`src/rtl/rvv_mwmr_fifo_pkg.sv`:
```
// rvv_mwmr_fifo_pkg: width helpers and modular pointer arithmetic shared by the FIFO files
package rvv_mwmr_fifo_pkg;
  function automatic int ptr_w(int depth);
    return (depth < 2) ? 1 : $clog2(depth);
  endfunction
  function automatic int cnt_w(int depth);
    return $clog2(depth + 1);
  endfunction
  // inc never exceeds depth, so one conditional subtract wraps any DEPTH
  function automatic int ptr_add(int ptr, int inc, int depth);
    return (ptr + inc >= depth) ? ptr + inc - depth : ptr + inc;
  endfunction
endpackage

```
`src/rtl/rvv_mwmr_fifo_if.sv`:
```
// rvv_mwmr_fifo_if: push/pop bus and status of the multi-write/multi-read FIFO
interface rvv_mwmr_fifo_if
  import rvv_mwmr_fifo_pkg::*;
#(
  parameter int DWIDTH = 32,
  parameter int DEPTH  = 8,
  parameter int NWR    = 2,
  parameter int NRD    = 2
);
  logic                    i_flush;
  logic                    i_err_clr;
  logic [NWR-1:0]          i_push;
  logic [NWR*DWIDTH-1:0]   i_push_data;
  logic [NRD-1:0]          i_pop;
  logic [NRD*DWIDTH-1:0]   o_pop_data;
  logic [NRD-1:0]          o_pop_valid;
  logic [cnt_w(DEPTH)-1:0] o_count;
  logic                    o_empty;
  logic                    o_full;
  logic                    o_half_full;
  logic [NWR-1:0]          o_almost_full;
  logic                    o_overflow;
  logic                    o_underflow;
  modport master (
    output i_flush, i_err_clr, i_push, i_push_data, i_pop,
    input  o_pop_data, o_pop_valid, o_count, o_empty, o_full, o_half_full,
           o_almost_full, o_overflow, o_underflow
  );
  modport slave (
    input  i_flush, i_err_clr, i_push, i_push_data, i_pop,
    output o_pop_data, o_pop_valid, o_count, o_empty, o_full, o_half_full,
           o_almost_full, o_overflow, o_underflow
  );
endinterface

```
`src/rtl/rvv_mwmr_fifo_push_compact.sv`:
```
// rvv_mwmr_fifo_push_compact: prefix popcount giving each push port its slot offset and the total
module rvv_mwmr_fifo_push_compact #(
  parameter int NWR = 2,
  parameter int OW  = $clog2(NWR + 1)
) (
  input  logic [NWR-1:0]         i_req,
  output logic [NWR-1:0][OW-1:0] o_off,
  output logic [OW-1:0]          o_total
);
  always_comb begin
    o_total = '0;
    for (int i = 0; i < NWR; i++) begin
      o_off[i] = o_total;
      o_total  = o_total + OW'(i_req[i]);
    end
  end
endmodule

```
`src/rtl/rvv_mwmr_fifo.sv`:
```
// rvv_mwmr_fifo: parametrised NWR-push / NRD-pop FIFO with first-word fall-through and sticky errors
module rvv_mwmr_fifo
  import rvv_mwmr_fifo_pkg::*;
#(
  parameter int DWIDTH = 32,
  parameter int DEPTH  = 8,
  parameter int NWR    = 2,
  parameter int NRD    = 2
) (
  input logic           clk,
  input logic           rst_n,
  rvv_mwmr_fifo_if.slave io_bus
);
  localparam int CW = cnt_w(DEPTH);
  localparam int PW = ptr_w(DEPTH);
  localparam int OW = $clog2(NWR + 1);
  if (DEPTH < NWR || NRD > DEPTH || NWR < 1 || NRD < 1) begin : g_bad_cfg
    $error("rvv_mwmr_fifo: DEPTH must be >= NWR and >= NRD");
  end
  logic [DWIDTH-1:0]     r_mem [DEPTH];
  logic [PW-1:0]         r_wr_ptr;
  logic [PW-1:0]         r_rd_ptr;
  logic [CW-1:0]         r_count;
  logic                  r_ovf;
  logic                  r_unf;
  logic [NWR-1:0][OW-1:0] w_off;
  logic [OW-1:0]         w_total;
  logic [NWR-1:0]        w_we;
  logic [NWR-1:0][PW-1:0] w_slot;
  int                    w_free;
  int                    w_acc_push;
  int                    w_npop;
  int                    w_acc_pop;
  logic                  w_run;
  logic                  w_gap;
  logic                  w_ovf_set;
  logic                  w_unf_set;
  rvv_mwmr_fifo_push_compact #(.NWR(NWR), .OW(OW)) u_compact (
    .i_req   (io_bus.i_push),
    .o_off   (w_off),
    .o_total (w_total)
  );
  // pushes and pops are both judged against the cycle-start count
  always_comb begin
    w_free     = DEPTH - int'(r_count);
    w_ovf_set  = int'(w_total) > w_free;
    w_acc_push = w_ovf_set ? w_free : int'(w_total);
    for (int i = 0; i < NWR; i++) begin
      w_we[i]   = io_bus.i_push[i] && (int'(w_off[i]) < w_free);
      w_slot[i] = PW'(ptr_add(int'(r_wr_ptr), int'(w_off[i]), DEPTH));
    end
    w_run  = 1'b1;
    w_gap  = 1'b0;
    w_npop = 0;
    for (int j = 0; j < NRD; j++) begin
      w_gap  = w_gap | (io_bus.i_pop[j] & ~w_run);
      w_npop = w_npop + int'(io_bus.i_pop[j] & w_run);
      w_run  = w_run & io_bus.i_pop[j];
    end
    w_unf_set = w_gap || (w_npop > int'(r_count));
    w_acc_pop = (w_npop > int'(r_count)) ? int'(r_count) : w_npop;
  end
  always_ff @(posedge clk or negedge rst_n) begin
    if (!rst_n) begin
      r_wr_ptr <= '0;
      r_rd_ptr <= '0;
      r_count  <= '0;
      r_ovf    <= 1'b0;
      r_unf    <= 1'b0;
      for (int k = 0; k < DEPTH; k++) r_mem[k] <= '0;
    end else begin
      r_ovf <= (r_ovf & ~io_bus.i_err_clr) | (w_ovf_set & ~io_bus.i_flush);
      r_unf <= (r_unf & ~io_bus.i_err_clr) | (w_unf_set & ~io_bus.i_flush);
      if (io_bus.i_flush) begin
        r_wr_ptr <= '0;
        r_rd_ptr <= '0;
        r_count  <= '0;
      end else begin
        r_wr_ptr <= PW'(ptr_add(int'(r_wr_ptr), w_acc_push, DEPTH));
        r_rd_ptr <= PW'(ptr_add(int'(r_rd_ptr), w_acc_pop, DEPTH));
        r_count  <= CW'(int'(r_count) + w_acc_push - w_acc_pop);
        for (int i = 0; i < NWR; i++)
          if (w_we[i]) r_mem[w_slot[i]] <= io_bus.i_push_data[i*DWIDTH +: DWIDTH];
      end
    end
  end
  always_comb begin
    for (int j = 0; j < NRD; j++) begin
      io_bus.o_pop_data[j*DWIDTH +: DWIDTH] = r_mem[PW'(ptr_add(int'(r_rd_ptr), j, DEPTH))];
      io_bus.o_pop_valid[j] = int'(r_count) > j;
    end
    for (int k = 0; k < NWR; k++)
      io_bus.o_almost_full[k] = (DEPTH - int'(r_count)) <= k + 1;
    io_bus.o_count     = r_count;
    io_bus.o_empty     = r_count == '0;
    io_bus.o_full      = int'(r_count) == DEPTH;
    io_bus.o_half_full = int'(r_count) >= DEPTH / 2;
    io_bus.o_overflow  = r_ovf;
    io_bus.o_underflow = r_unf;
  end
endmodule
```
`src/flat_wrapper.sv`:
```
// flat-port wrapper written by rule: the top's interface ports become plain ports
module rvv_mwmr_fifo_flat import rvv_mwmr_fifo_pkg::*;
#(
  parameter int DWIDTH = 32,
  parameter int DEPTH  = 8,
  parameter int NWR    = 2,
  parameter int NRD    = 2
)
  (clk, rst_n, io_bus_i_flush, io_bus_i_err_clr, io_bus_i_push, io_bus_i_push_data, io_bus_i_pop, io_bus_o_pop_data, io_bus_o_pop_valid, io_bus_o_count, io_bus_o_empty, io_bus_o_full, io_bus_o_half_full, io_bus_o_almost_full, io_bus_o_overflow, io_bus_o_underflow);
  rvv_mwmr_fifo_if #(.DWIDTH(DWIDTH), .DEPTH(DEPTH), .NWR(NWR), .NRD(NRD)) io_bus_i ();
  input logic clk;
  input logic rst_n;
  input wire logic [$bits(io_bus_i.i_flush)-1:0] io_bus_i_flush;
  input wire logic [$bits(io_bus_i.i_err_clr)-1:0] io_bus_i_err_clr;
  input wire logic [$bits(io_bus_i.i_push)-1:0] io_bus_i_push;
  input wire logic [$bits(io_bus_i.i_push_data)-1:0] io_bus_i_push_data;
  input wire logic [$bits(io_bus_i.i_pop)-1:0] io_bus_i_pop;
  output wire logic [$bits(io_bus_i.o_pop_data)-1:0] io_bus_o_pop_data;
  output wire logic [$bits(io_bus_i.o_pop_valid)-1:0] io_bus_o_pop_valid;
  output wire logic [$bits(io_bus_i.o_count)-1:0] io_bus_o_count;
  output wire logic [$bits(io_bus_i.o_empty)-1:0] io_bus_o_empty;
  output wire logic [$bits(io_bus_i.o_full)-1:0] io_bus_o_full;
  output wire logic [$bits(io_bus_i.o_half_full)-1:0] io_bus_o_half_full;
  output wire logic [$bits(io_bus_i.o_almost_full)-1:0] io_bus_o_almost_full;
  output wire logic [$bits(io_bus_i.o_overflow)-1:0] io_bus_o_overflow;
  output wire logic [$bits(io_bus_i.o_underflow)-1:0] io_bus_o_underflow;
  assign io_bus_i.i_flush = io_bus_i_flush;
  assign io_bus_i.i_err_clr = io_bus_i_err_clr;
  assign io_bus_i.i_push = io_bus_i_push;
  assign io_bus_i.i_push_data = io_bus_i_push_data;
  assign io_bus_i.i_pop = io_bus_i_pop;
  assign io_bus_o_pop_data = io_bus_i.o_pop_data;
  assign io_bus_o_pop_valid = io_bus_i.o_pop_valid;
  assign io_bus_o_count = io_bus_i.o_count;
  assign io_bus_o_empty = io_bus_i.o_empty;
  assign io_bus_o_full = io_bus_i.o_full;
  assign io_bus_o_half_full = io_bus_i.o_half_full;
  assign io_bus_o_almost_full = io_bus_i.o_almost_full;
  assign io_bus_o_overflow = io_bus_i.o_overflow;
  assign io_bus_o_underflow = io_bus_i.o_underflow;
  rvv_mwmr_fifo #(.DWIDTH(DWIDTH), .DEPTH(DEPTH), .NWR(NWR), .NRD(NRD)) u_core (.clk(clk), .rst_n(rst_n), .io_bus(io_bus_i));
endmodule
```
`config.mk`:
```
export PLATFORM = ihp-sg13g2
export DESIGN_NAME = rvv_mwmr_fifo_flat
export DESIGN_NICKNAME = d
export VERILOG_FILES = /design/src/rtl/rvv_mwmr_fifo_pkg.sv /design/src/rtl/rvv_mwmr_fifo_if.sv /design/src/rtl/rvv_mwmr_fifo_push_compact.sv /design/src/rtl/rvv_mwmr_fifo.sv /design/src/flat_wrapper.sv
export SDC_FILE = /design/constraint.sdc
export NUM_CORES = 1
export LEC_CHECK = 0
export BUFFER_PORTS_ARGS = -buffer_cell sg13g2_buf_2
export CELL_PAD_IN_SITES_DETAIL_PLACEMENT = 1
export CELL_PAD_IN_SITES_GLOBAL_PLACEMENT = 1
export CORE_MARGIN = 24
export CORE_UTILIZATION = 35
export CTS_CLUSTER_DIAMETER = 200
export CTS_CLUSTER_SIZE = 8
export DETAILED_ROUTE_END_ITERATION = 8
export MAX_ROUTING_LAYER = Metal4
export PLACE_DENSITY_LB_ADDON = 0.25
export RECOVER_POWER = 25
export SYNTH_ARGS = -nofsm -noshare
export SYNTH_HDL_FRONTEND = slang
export SYNTH_HIERARCHICAL = 1
export SYNTH_SLANG_ARGS = --single-unit
```
`constraint.sdc`:
```
create_clock -name clk -period 3 [get_ports clk]
set_input_delay 0.6 -clock clk [delete_from_list [all_inputs] [get_ports clk]]
set_output_delay 0.6 -clock clk [all_outputs]
set_load 0.02 [all_outputs]
```
=== Word level (Yosys, flattened, before mapping) ===
Index checks and enable logic that the tools add are counted.

* Equal/unequal tests: 1
* Reduce and logical (&&, ||, !) cells: 6
* Bitwise logic cells: 15
* Muxes and demuxes: 26
* Magnitude comparators: 21
* Add/subtract/negate cells: 15

{| class="wikitable"
|+ Operator list
! operator !! count
|-
| $mux 256 || 3
|-
| $bwmux 256 || 2
|-
| $mux 32 || 8
|-
| $bmux 32 s3 || 2
|-
| $demux 32 s3 || 2
|-
| $add 4x32->32 || 2
|-
| $ge 32x5->1 const B || 2
|-
| $add 2x32->32 || 1
|-
| $gt 3x32->1 || 1
|-
| $gt 32x5->1 || 1
|-
| $le 32x2->1 const B || 1
|-
| $le 32x3->1 const B || 1
|-
| $lt 1x32->1 const A || 1
|-
| $lt 2x32->1 || 1
|-
| $mux 3 || 8
|-
| $sub 3x1->3 const B || 6
|-
| $ge 3x4->1 const B || 4
|-
| $ge 4x4->1 const B || 4
|-
| $gt 4x1->1 const B || 2
|-
| $lt 4x1->1 const B || 2
|-
| $not 3->4 || 2
|-
| $and 1x1->1 || 6
|-
| $not 3->3 || 2
|-
| $sub 4x4->5 const A || 1
|-
| other kinds (13) || 19
|}

* Word-level logic and storage cells: 97
* Bits of input ports: 72
* Output and inout bits: 77
* Register bits after elaboration: 268

=== Logic depth before layout (Yosys ltp) ===
Gate-level depths: netlist of run 1.

* Depth in word-level cells: 12
* Mapped depth: 12
* Mapped depth without buffers: 7

=== Modules after synthesis ===
Netlist of run 1, hierarchy kept.

{| class="wikitable"
|+ Modules (own cells, without submodules)
! module !! cells an instance !! sequential area each (sq um) !! area each (sq um) !! times used
|-
| rvv_mwmr_fifo || 2,205 || 13,129.0 || 36,168.0 || 1
|-
| rvv_mwmr_fifo_push_compact || 7 || 0.0 || 59.9 || 1
|}

=== Least setup slack after synthesis of run 1 ===
No wires, ideal clock.

* Kind: input port to flip-flop
* Start: in io_bus_i_push[0]
* End: reg u_core/r_mem[153] (netlist name)
* Path buffers: 6
* Data required time: 2,879 ps
* Arrival time: 1,648 ps
* Path slack: 1,230 ps
* Stages on the path: 12
* Library setup time: 121 ps
* Cell sequence: buf_1 -> buf_2 -> and2_1 -> buf_4 -> nor3_1 -> a21o_1 -> buf_2 -> nand4_1 -> buf_2 -> buf_4 -> mux2_1 -> o21ai_1

* Longest elaborated chain between the ends: 10
* Elaborated cells on any way between the ends: 17
* Those cells by class: 2 x add/sub; 4 x order compare; 7 x mux; 1 x bitwise; 3 x reduce/logical

{| class="wikitable"
|+ Ends and longest elaborated chain
! what !! RTL line !! text
|-
| start: declaration || flat_wrapper.sv:15 || <nowiki>input wire logic [$bits(io_bus_i.i_push)-1:0] io_bus_i_push;</nowiki>
|-
| $add 3x1->4 || rvv_mwmr_fifo_pkg.sv:11 || <nowiki>return (ptr + inc >= depth) ? ptr + inc - depth : ptr + inc;</nowiki>
|-
| $ge 4x4->1 / $sub 3x1->3 (equally long branches) || rvv_mwmr_fifo_pkg.sv:11 ||
|-
| $mux 3 || rvv_mwmr_fifo_pkg.sv:11 ||
|-
| $not 3->4 (not written as such) || rvv_mwmr_fifo.sv:83 || <nowiki>if (w_we[i]) r_mem[w_slot[i]] <= io_bus.i_push_data[i*DWIDTH +: DWIDTH];</nowiki>
|-
| $ge 4x4->1 (not written as such) / $lt 4x1->1 (equally long branches) || rvv_mwmr_fifo.sv:83 ||
|-
| $logic_and 1x1->1 (not written as such) || rvv_mwmr_fifo.sv:83 ||
|-
| $mux 32 (not written as such) || rvv_mwmr_fifo.sv:83 ||
|-
| $demux 32 s3 || rvv_mwmr_fifo.sv:83 ||
|-
| $bwmux 256 || rvv_mwmr_fifo.sv:83 ||
|-
| $mux 256 * || rvv_mwmr_fifo.sv:83 ||
|-
| end signal: indexed assignment || rvv_mwmr_fifo.sv:83 ||
|-
| end: declaration || rvv_mwmr_fifo.sv:20 || <nowiki>logic [DWIDTH-1:0] r_mem [DEPTH];</nowiki>
|}

Mark *: on every way between the ends. The rest lies on a longest branch, timed or not. The select of a mux whose other input is x is not followed.
A chain may end at the register's enable or synchronous reset.

=== Worst setup path in the final report of run 1 ===
* Start: reg u_core.r_rd_ptr[1]
* End: out io_bus_o_pop_data[47]

* Longest elaborated chain between the ends: 7
* Elaborated cells on any way between the ends: 8
* Those cells by class: 2 x add/sub; 1 x order compare; 4 x mux; 1 x bitwise

{| class="wikitable"
|+ Ends and longest elaborated chain
! what !! RTL line !! text
|-
| start: declaration || rvv_mwmr_fifo.sv:22 || <nowiki>logic [PW-1:0] r_rd_ptr;</nowiki>
|-
| start signal: assignment || rvv_mwmr_fifo.sv:80 || <nowiki>r_rd_ptr <= PW'(ptr_add(int'(r_rd_ptr), w_acc_pop, DEPTH));</nowiki>
|-
| $add 3x1->4 * || rvv_mwmr_fifo_pkg.sv:11 ||
|-
| $ge 4x4->1 / $sub 3x1->3 (equally long branches) || rvv_mwmr_fifo_pkg.sv:11 ||
|-
| $mux 3 * || rvv_mwmr_fifo_pkg.sv:11 ||
|-
| $not 3->3 (not written as such) * || rvv_mwmr_fifo.sv:89 || <nowiki>io_bus.o_pop_data[j*DWIDTH +: DWIDTH] = r_mem[PW'(ptr_add(int'(r_rd_ptr), j, DEPTH))];</nowiki>
|-
| $bmux 32 s3 * || rvv_mwmr_fifo.sv:89 ||
|-
| $mux 32 (not written as such) * (2 in a row) || rvv_mwmr_fifo.sv:89 ||
|-
| end: declaration || flat_wrapper.sv:18 || <nowiki>output wire logic [$bits(io_bus_i.o_pop_data)-1:0] io_bus_o_pop_data;</nowiki>
|}

Marks and branches as above.

==> results of run 1 <==
per-layer routing:
| layer | global-route usage, % | up-vias |
|---|---|---|
| Metal5 | - | - |
| Metal4 | 0.436 | 0 |
| Metal3 | 16.9 | 517 |
| Metal2 | 23.9 | 9090 |
| Metal1 | - | 8746 |
report_power, final:
| part | switching (mW) | internal (mW) |
|---|---|---|
| combinational | 4.09 | 3.35 |
| clock | 1.24 | 2.38 |
| sequential | 0.815 | 7.17 |
cell usage in the layout (no fill, tap or decap), types with 49 or more instances in the layout:
master,instances
sg13g2_a21o_1,71
sg13g2_buf_1,362
sg13g2_buf_16,49
sg13g2_buf_2,168
sg13g2_dfrbpq_1,268
sg13g2_inv_1,72
sg13g2_mux2_1,293
sg13g2_mux4_1,64
sg13g2_nand2_1,106
sg13g2_nand3_1,430
sg13g2_nand4_1,198
sg13g2_nor2b_1,72
sg13g2_nor3_1,70
sg13g2_o21ai_1,110
cell families (layout without fill, tap and decap cells):
logic type | count (synthesis) | after routing | share of synthesized area (%)
AOI/OAI and AO/OA | 208 | 208 | 6.04
xor gates and xnor gates | 17 | 17 | 0.681
buffers and inverters | 416 | 665 | 11.4
DFF | 268 | 268 | 36.2
muxes | 357 | 357 | 21.4
other | 1 | 3 | 0.0200
and+or+nand+nor | 945 | 945 | 24.2
layout make-up:
class | instances | area (um2) | area share [%]
multi-input combinational | 1527 | 19000 | 48.5
timing repair buffer | 540 | 4310 | 11.0
clock buffer | 49 | 2220 | 5.69
tie | 3 | 21.8 | 0.0557
clock inverter | 1 | 10.9 | 0.0279
inverter | 75 | 417 | 1.07
sequential | 268 | 13100 | 33.6
flip-flops by register name (all words and copies together) (netlist names):
signal,count
u_core/io_bus.o_overflow,1
u_core/r_rd_ptr,3
u_core/io_bus.o_underflow,1
u_core/r_wr_ptr,3
u_core/io_bus.o_count,4
u_core/r_mem,256
cells in the mapped netlist, types with 16 or more instances:
| library cell | instances | area (um2) |
|---|---|---|
| sg13g2_nor2_1 | 25 | 181 |
| sg13g2_nor2b_1 | 72 | 653 |
| sg13g2_a21o_1 | 71 | 902 |
| sg13g2_nor3_1 | 70 | 635 |
| sg13g2_nand3_1 | 430 | 3900 |
| sg13g2_o21ai_1 | 110 | 998 |
| sg13g2_dfrbpq_1 | 268 | 13100 |
| sg13g2_buf_4 | 71 | 1030 |
| sg13g2_nand4_1 | 198 | 2160 |
| sg13g2_mux4_1 | 64 | 2440 |
| sg13g2_buf_2 | 95 | 862 |
| sg13g2_mux2_1 | 293 | 5320 |
| sg13g2_buf_1 | 145 | 1050 |
| sg13g2_and2_1 | 16 | 145 |
| sg13g2_buf_8 | 27 | 637 |
| sg13g2_nand2_1 | 106 | 769 |
| sg13g2_inv_1 | 72 | 392 |
path summary, 6_finish.rpt:
check / from / to / cells after the start
setup / recovery: u_core/r_rd_ptr[1]$_DFF_PN0_ / io_bus_o_pop_data[47] / 7
hold / removal: u_core/io_bus.o_underflow$_DFF_PN0_ / u_core/io_bus.o_underflow$_DFF_PN0_ / 2
setup reg to reg: u_core/r_wr_ptr[1]$_DFF_PN0_ / u_core/r_mem[132]$_DFFE_PN0N_ / 11
hold reg to reg: u_core/io_bus.o_underflow$_DFF_PN0_ / u_core/io_bus.o_underflow$_DFF_PN0_ / 2
max in group asynchronous: rst_n / u_core/r_mem[233]$_DFFE_PN0N_ / 5
min in group asynchronous: rst_n / u_core/r_mem[110]$_DFFE_PN0N_ / 1
stage by stage:
step / setup WS [ps] / instance area, um2
6_report: 433 / 39100
3_5_place_dp: 522 / 36900
2_1_floorplan: 1230 / 36200
3_3_place_gp: 536 / 36900
5_1_grt: 230 / 39100
4_1_cts: 346 / 39100
critical path, delay by kind of cell (launching register included):
| kind | cells | cell delay, ps |
|---|---|---|
| multiplexers | 2 | 420 |
| buffers and inverters | 5 | 890 |
| flip-flops | 1 | 370 |
==> impl_results.md, run 1 <==
* Startpoint-to-endpoint class of the critical path: reg -> out
* Largest stage delay on the critical path at 370 ps
* Top Layer Used: Metal4
* Register clock-pin slew on the reported worst setup and hold paths at 30 ps
* CTS tree: done
* Data arrival time of the worst path at 1970 ps
* Global route overflow at 0
* Iteration-0 DRC count of the detailed router at 1129
* Share of post-route cells with drive strength above 1 at 9.70%
* Total power per unit cell area at 488 nW/um2
* Post-CTS setup repair buffer count at 0
* Minimum clock period after layout at 2570 ps
* Residual antenna-violating net count after detailed routing at 0
* Count of yosys warnings during synthesis at 5
* Metal4 layer wire length in the routed design at 3870 um
* Die W at 370 um
* Y dimension of the die at 370 um
* DRC viols at 0
* Status: finished, final reports clean
* Largest net degree at the start of global routing at 11
* Number of slew-limit violations in the final report at 0
* Antenna fix cells at 0
* Nets at 2530
* Starting density of the core at 35.5%
* Number of standard cells in the layout, taps in and fillers out at 2463
* Peak fanout along the critical path at 8
* Seq/Total Area, Yosys at 36.2%
* Netlist area before placement at 36200 um2
* Share of the clock period used by the worst path at 85.6%
* Placed cell count at 2413
* Setup violation total in the final timing report at 0
* Hold WS at 287 ps
* Total Wirelength at 109000 um
* Average cell area after synthesis at 16.4 um2
* Aggregate global-route resource usage at 14.0%
* Number of max-cap violations at 0
* Highest ir drop seen on vdd at 0.0147 V
* Placer Congestion at 0.629
* Wirelength per Cell at 44.1 um
* Setup crit start kind: register
* Core Footprint at 102000 um2
* Slew HR at 68.2%
* Metal3 wirelength from detailed routing at 50300 um
* Sum Neg Setup Slack at 0 ps
* Rows at 84
* Cells along the critical path: buf_8 > buf_1 > buf_1 > buf_1 > mux2_1 > mux4_1 > buf_2
* Vias in the first global route at 19.3k
* Post-detail-place hpwl at 86000 um
* Count of filler cells inserted in the layout at 7139
* Routed length on Metal2 at 54600 um
* 1st-pass router iterations at 6
* Worst-skew pair later-pin latency at 280 ps
* Maximum clock frequency at 0.390 GHz
* Most common flop cell mapped by yosys: sg13g2_dfrbpq_1
* I/O Buffers at 148
* Drt via density at 7.45
* Synthesized instance count at 2212
* Number of register bits inferred by synthesis at 268
* CTS hold repair buffers at 0
* Worst path required time at 2400 ps
* Critical path endpoint category: output port
* Number of antenna violations at the first check in global routing at 0
* CTS max path bufs at 3
* Leakage power total at 3950 nW
* Clock tree skew after final layout at 6.61 ps
* Cell at the root of the clock tree: sg13g2_buf_16
* Cell mode on critical path: sg13g2_buf_1
* Hold Crit Class: reg -> reg
* RSZ-0062 raised after global routing: no
* Total power at 19.1 mW
* Io pins at 149
* Total Die Area at 137000 um2
* Worst reg-to-reg setup slack at 500 ps
* Total number of vias at 18.4k
* Slowest stage cell on the critical path: sg13g2_dfrbpq_1
* Sinks on the clock net at 268
* Number of H-tree branching levels at 3
* Number of unique standard cell types used by synthesis at 36
* Synth-to-layout area growth at 7.85%
* Pins over their fanout limit at 0
* Num CTS Buffers at 43
* Final Hold Violating Endpoints at 0
* Fraction of the core area covered by cells at the end of the flow at 38.3%
* # resized after CTS at 0
* Number of tapcells at 0
* First-pass GRT wire length at 159000 um
* Pin slew with the least headroom to its limit at 797 ps
Note: power is estimated with default switching activity, not from simulation.
==> inputs of run 2 (changes only) <==
Settings changed: CTS_BUF_LIST set to sg13g2_buf_4.
==> run 2 against run 1 <==
Sequential power is 0.6% lower. Die area stayed put. Sequential share of layout area is 1.3 points higher. First-iteration DRC count is 2.7% lower. Non-clock buffer count stayed put. Critical path type unchanged. Largest cell class unchanged.
==> impl_results.md, run 2 (synthesized netlist as in run 1, its figures left out) <==
* Hold Crit Class: reg -> reg
* Post-detail-place hpwl at 86000 um
* Minimum clock period after layout at 2750 ps
* Setup crit start kind: register
* Critical path endpoint category: output port
* Most common cell after layout, fill and taps aside: sg13g2_nand3_1
* Total power at 16.9 mW
* Total number of vias at 18.4k
* Number of tapcells at 0
* # resized after CTS at 0
* Number of slew-limit violations in the final report at 0
* CTS tree: done
* Num CTS Buffers at 43
* Number of antenna violations at the first check in global routing at 0
* I/O Buffers at 148
* Io pins at 149
* Share of the clock period used by the worst path at 91.6%
* Share of post-route cells with drive strength above 1 at 9.78%
* Placer Congestion at 0.629
* Largest reg by FF count: u_core/r_mem
* Starting density of the core at 35.5%
* Pre-CTS worst setup slack at 522 ps
* Largest net degree at the start of global routing at 11
* Final worst-path setup slack at 253 ps
* Global route overflow at 0
* Worst-skew pair later-pin latency at 450 ps
* Wirelength per Cell at 44.1 um
* Most frequent cells in the layout: 430 x sg13g2_nand3_1, 360 x sg13g2_buf_1, 293 x sg13g2_mux2_1, 268 x sg13g2_dfrbpq_1, 198 x sg13g2_nand4_1
* Data arrival time of the worst path at 2150 ps
* Core Footprint at 102000 um2
* Placed cell count at 2413
* Pins over their fanout limit at 0
* 1st-pass router iterations at 5
* Maximum clock frequency at 0.364 GHz
* Pin slew with the least headroom to its limit at 760 ps
* Slew HR at 69.7%
* Synth-to-layout area growth at 3.69%
* Rows at 84
* Number of H-tree branching levels at 3
* Final Hold Violating Endpoints at 0
* Status: finished, final reports clean
* Hold WS at 299 ps
* Sum Neg Setup Slack at 0 ps
* Peak fanout along the critical path at 8
* Post-CTS setup repair buffer count at 0
* Leakage power total at 3990 nW
* Highest ir drop seen on vdd at 0.00775 V
* Iteration-0 DRC count of the detailed router at 1099
* Total power per unit cell area at 451 nW/um2
* RSZ-0062 raised after global routing: no
* Total Die Area at 137000 um2
* Max reg flops at 256
* Vias in the first global route at 19.3k
* Total Wirelength at 109000 um
* Worst path required time at 2400 ps
* Drt via density at 7.46
* DRC viols at 0
* CTS hold repair buffers at 0
* Startpoint-to-endpoint class of the critical path: reg -> out
* Setup violation total in the final timing report at 0
* Number of standard cells in the layout, taps in and fillers out at 2463
* Clock tree skew after final layout at 32.1 ps
* Aggregate global-route resource usage at 14.0%
* Residual antenna-violating net count after detailed routing at 0
* Register clock-pin slew on the reported worst setup and hold paths at 60 ps
* Number of max-cap violations at 0
* Die W at 370 um
* First-pass GRT wire length at 159000 um
* CTS max path bufs at 3
* Sinks on the clock net at 268
* Nets at 2530
* Antenna fix cells at 0
* Y dimension of the die at 370 um
* Cell at the root of the clock tree: sg13g2_buf_4
-- run 2: power by group --
group          internal, mW  total [mW]  switching (mW)
logic                  3.35        7.44            4.08
clock network         0.607        1.55           0.940
registers              7.13        7.94           0.812
-- run 2: area by class of cell --
type,count,area [um2]
clock inverters,1,10.9
tie cells,3,21.8
clock buffers,49,711
multi-input cells,1527,19000
repair buffers,540,4320
fillers,7258,64500
flip-flops and latches,268,13100
inverters,75,417
-- run 2: worst paths after layout --
path / start / endpoint / slack, ps / cells after the start
worst max-delay path: u_core/r_rd_ptr[1]$_DFF_PN0_ / io_bus_o_pop_data[37] / 250 / 7
max in group asynchronous: rst_n / u_core/r_mem[129]$_DFFE_PN0N_ / 1410 / 5
worst min register to register: u_core/io_bus.o_underflow$_DFF_PN0_ / u_core/io_bus.o_underflow$_DFF_PN0_ / 300 / 2
worst min-delay path: u_core/io_bus.o_underflow$_DFF_PN0_ / u_core/io_bus.o_underflow$_DFF_PN0_ / 300 / 2
min in group asynchronous: rst_n / u_core/r_mem[110]$_DFFE_PN0N_ / 470 / 1
worst max register to register: u_core/r_wr_ptr[1]$_DFF_PN0_ / u_core/r_mem[132]$_DFFE_PN0N_ / 470 / 11
-- run 2: per-stage QoR --
step                instance area (um2)  util [%]
detailed placement                36900      36.1
CTS                               37600      36.8
global placement                  36900      36.1
finish                            37600      36.8
global route                      37600      36.8
floorplan                         36200         -
-- run 2: layer usage --
layer | global-route usage (%) | vias to the layer above | wire length [um]
Metal1 | - | 8742 | -
Metal2 | 23.8 | 9145 | 54300
Metal3 | 16.9 | 483 | 50400
Metal4 | 0.498 | 0 | 3800
Metal5 | - | - | 0
-- run 2: critical path: stages (launching register included) --
cell	delay, ps
sg13g2_dfrbpq_1	380
sg13g2_buf_1	290
sg13g2_buf_1	190
sg13g2_buf_2	150
sg13g2_buf_1	150
sg13g2_mux2_1	210
sg13g2_mux4_1	210
sg13g2_buf_2	110
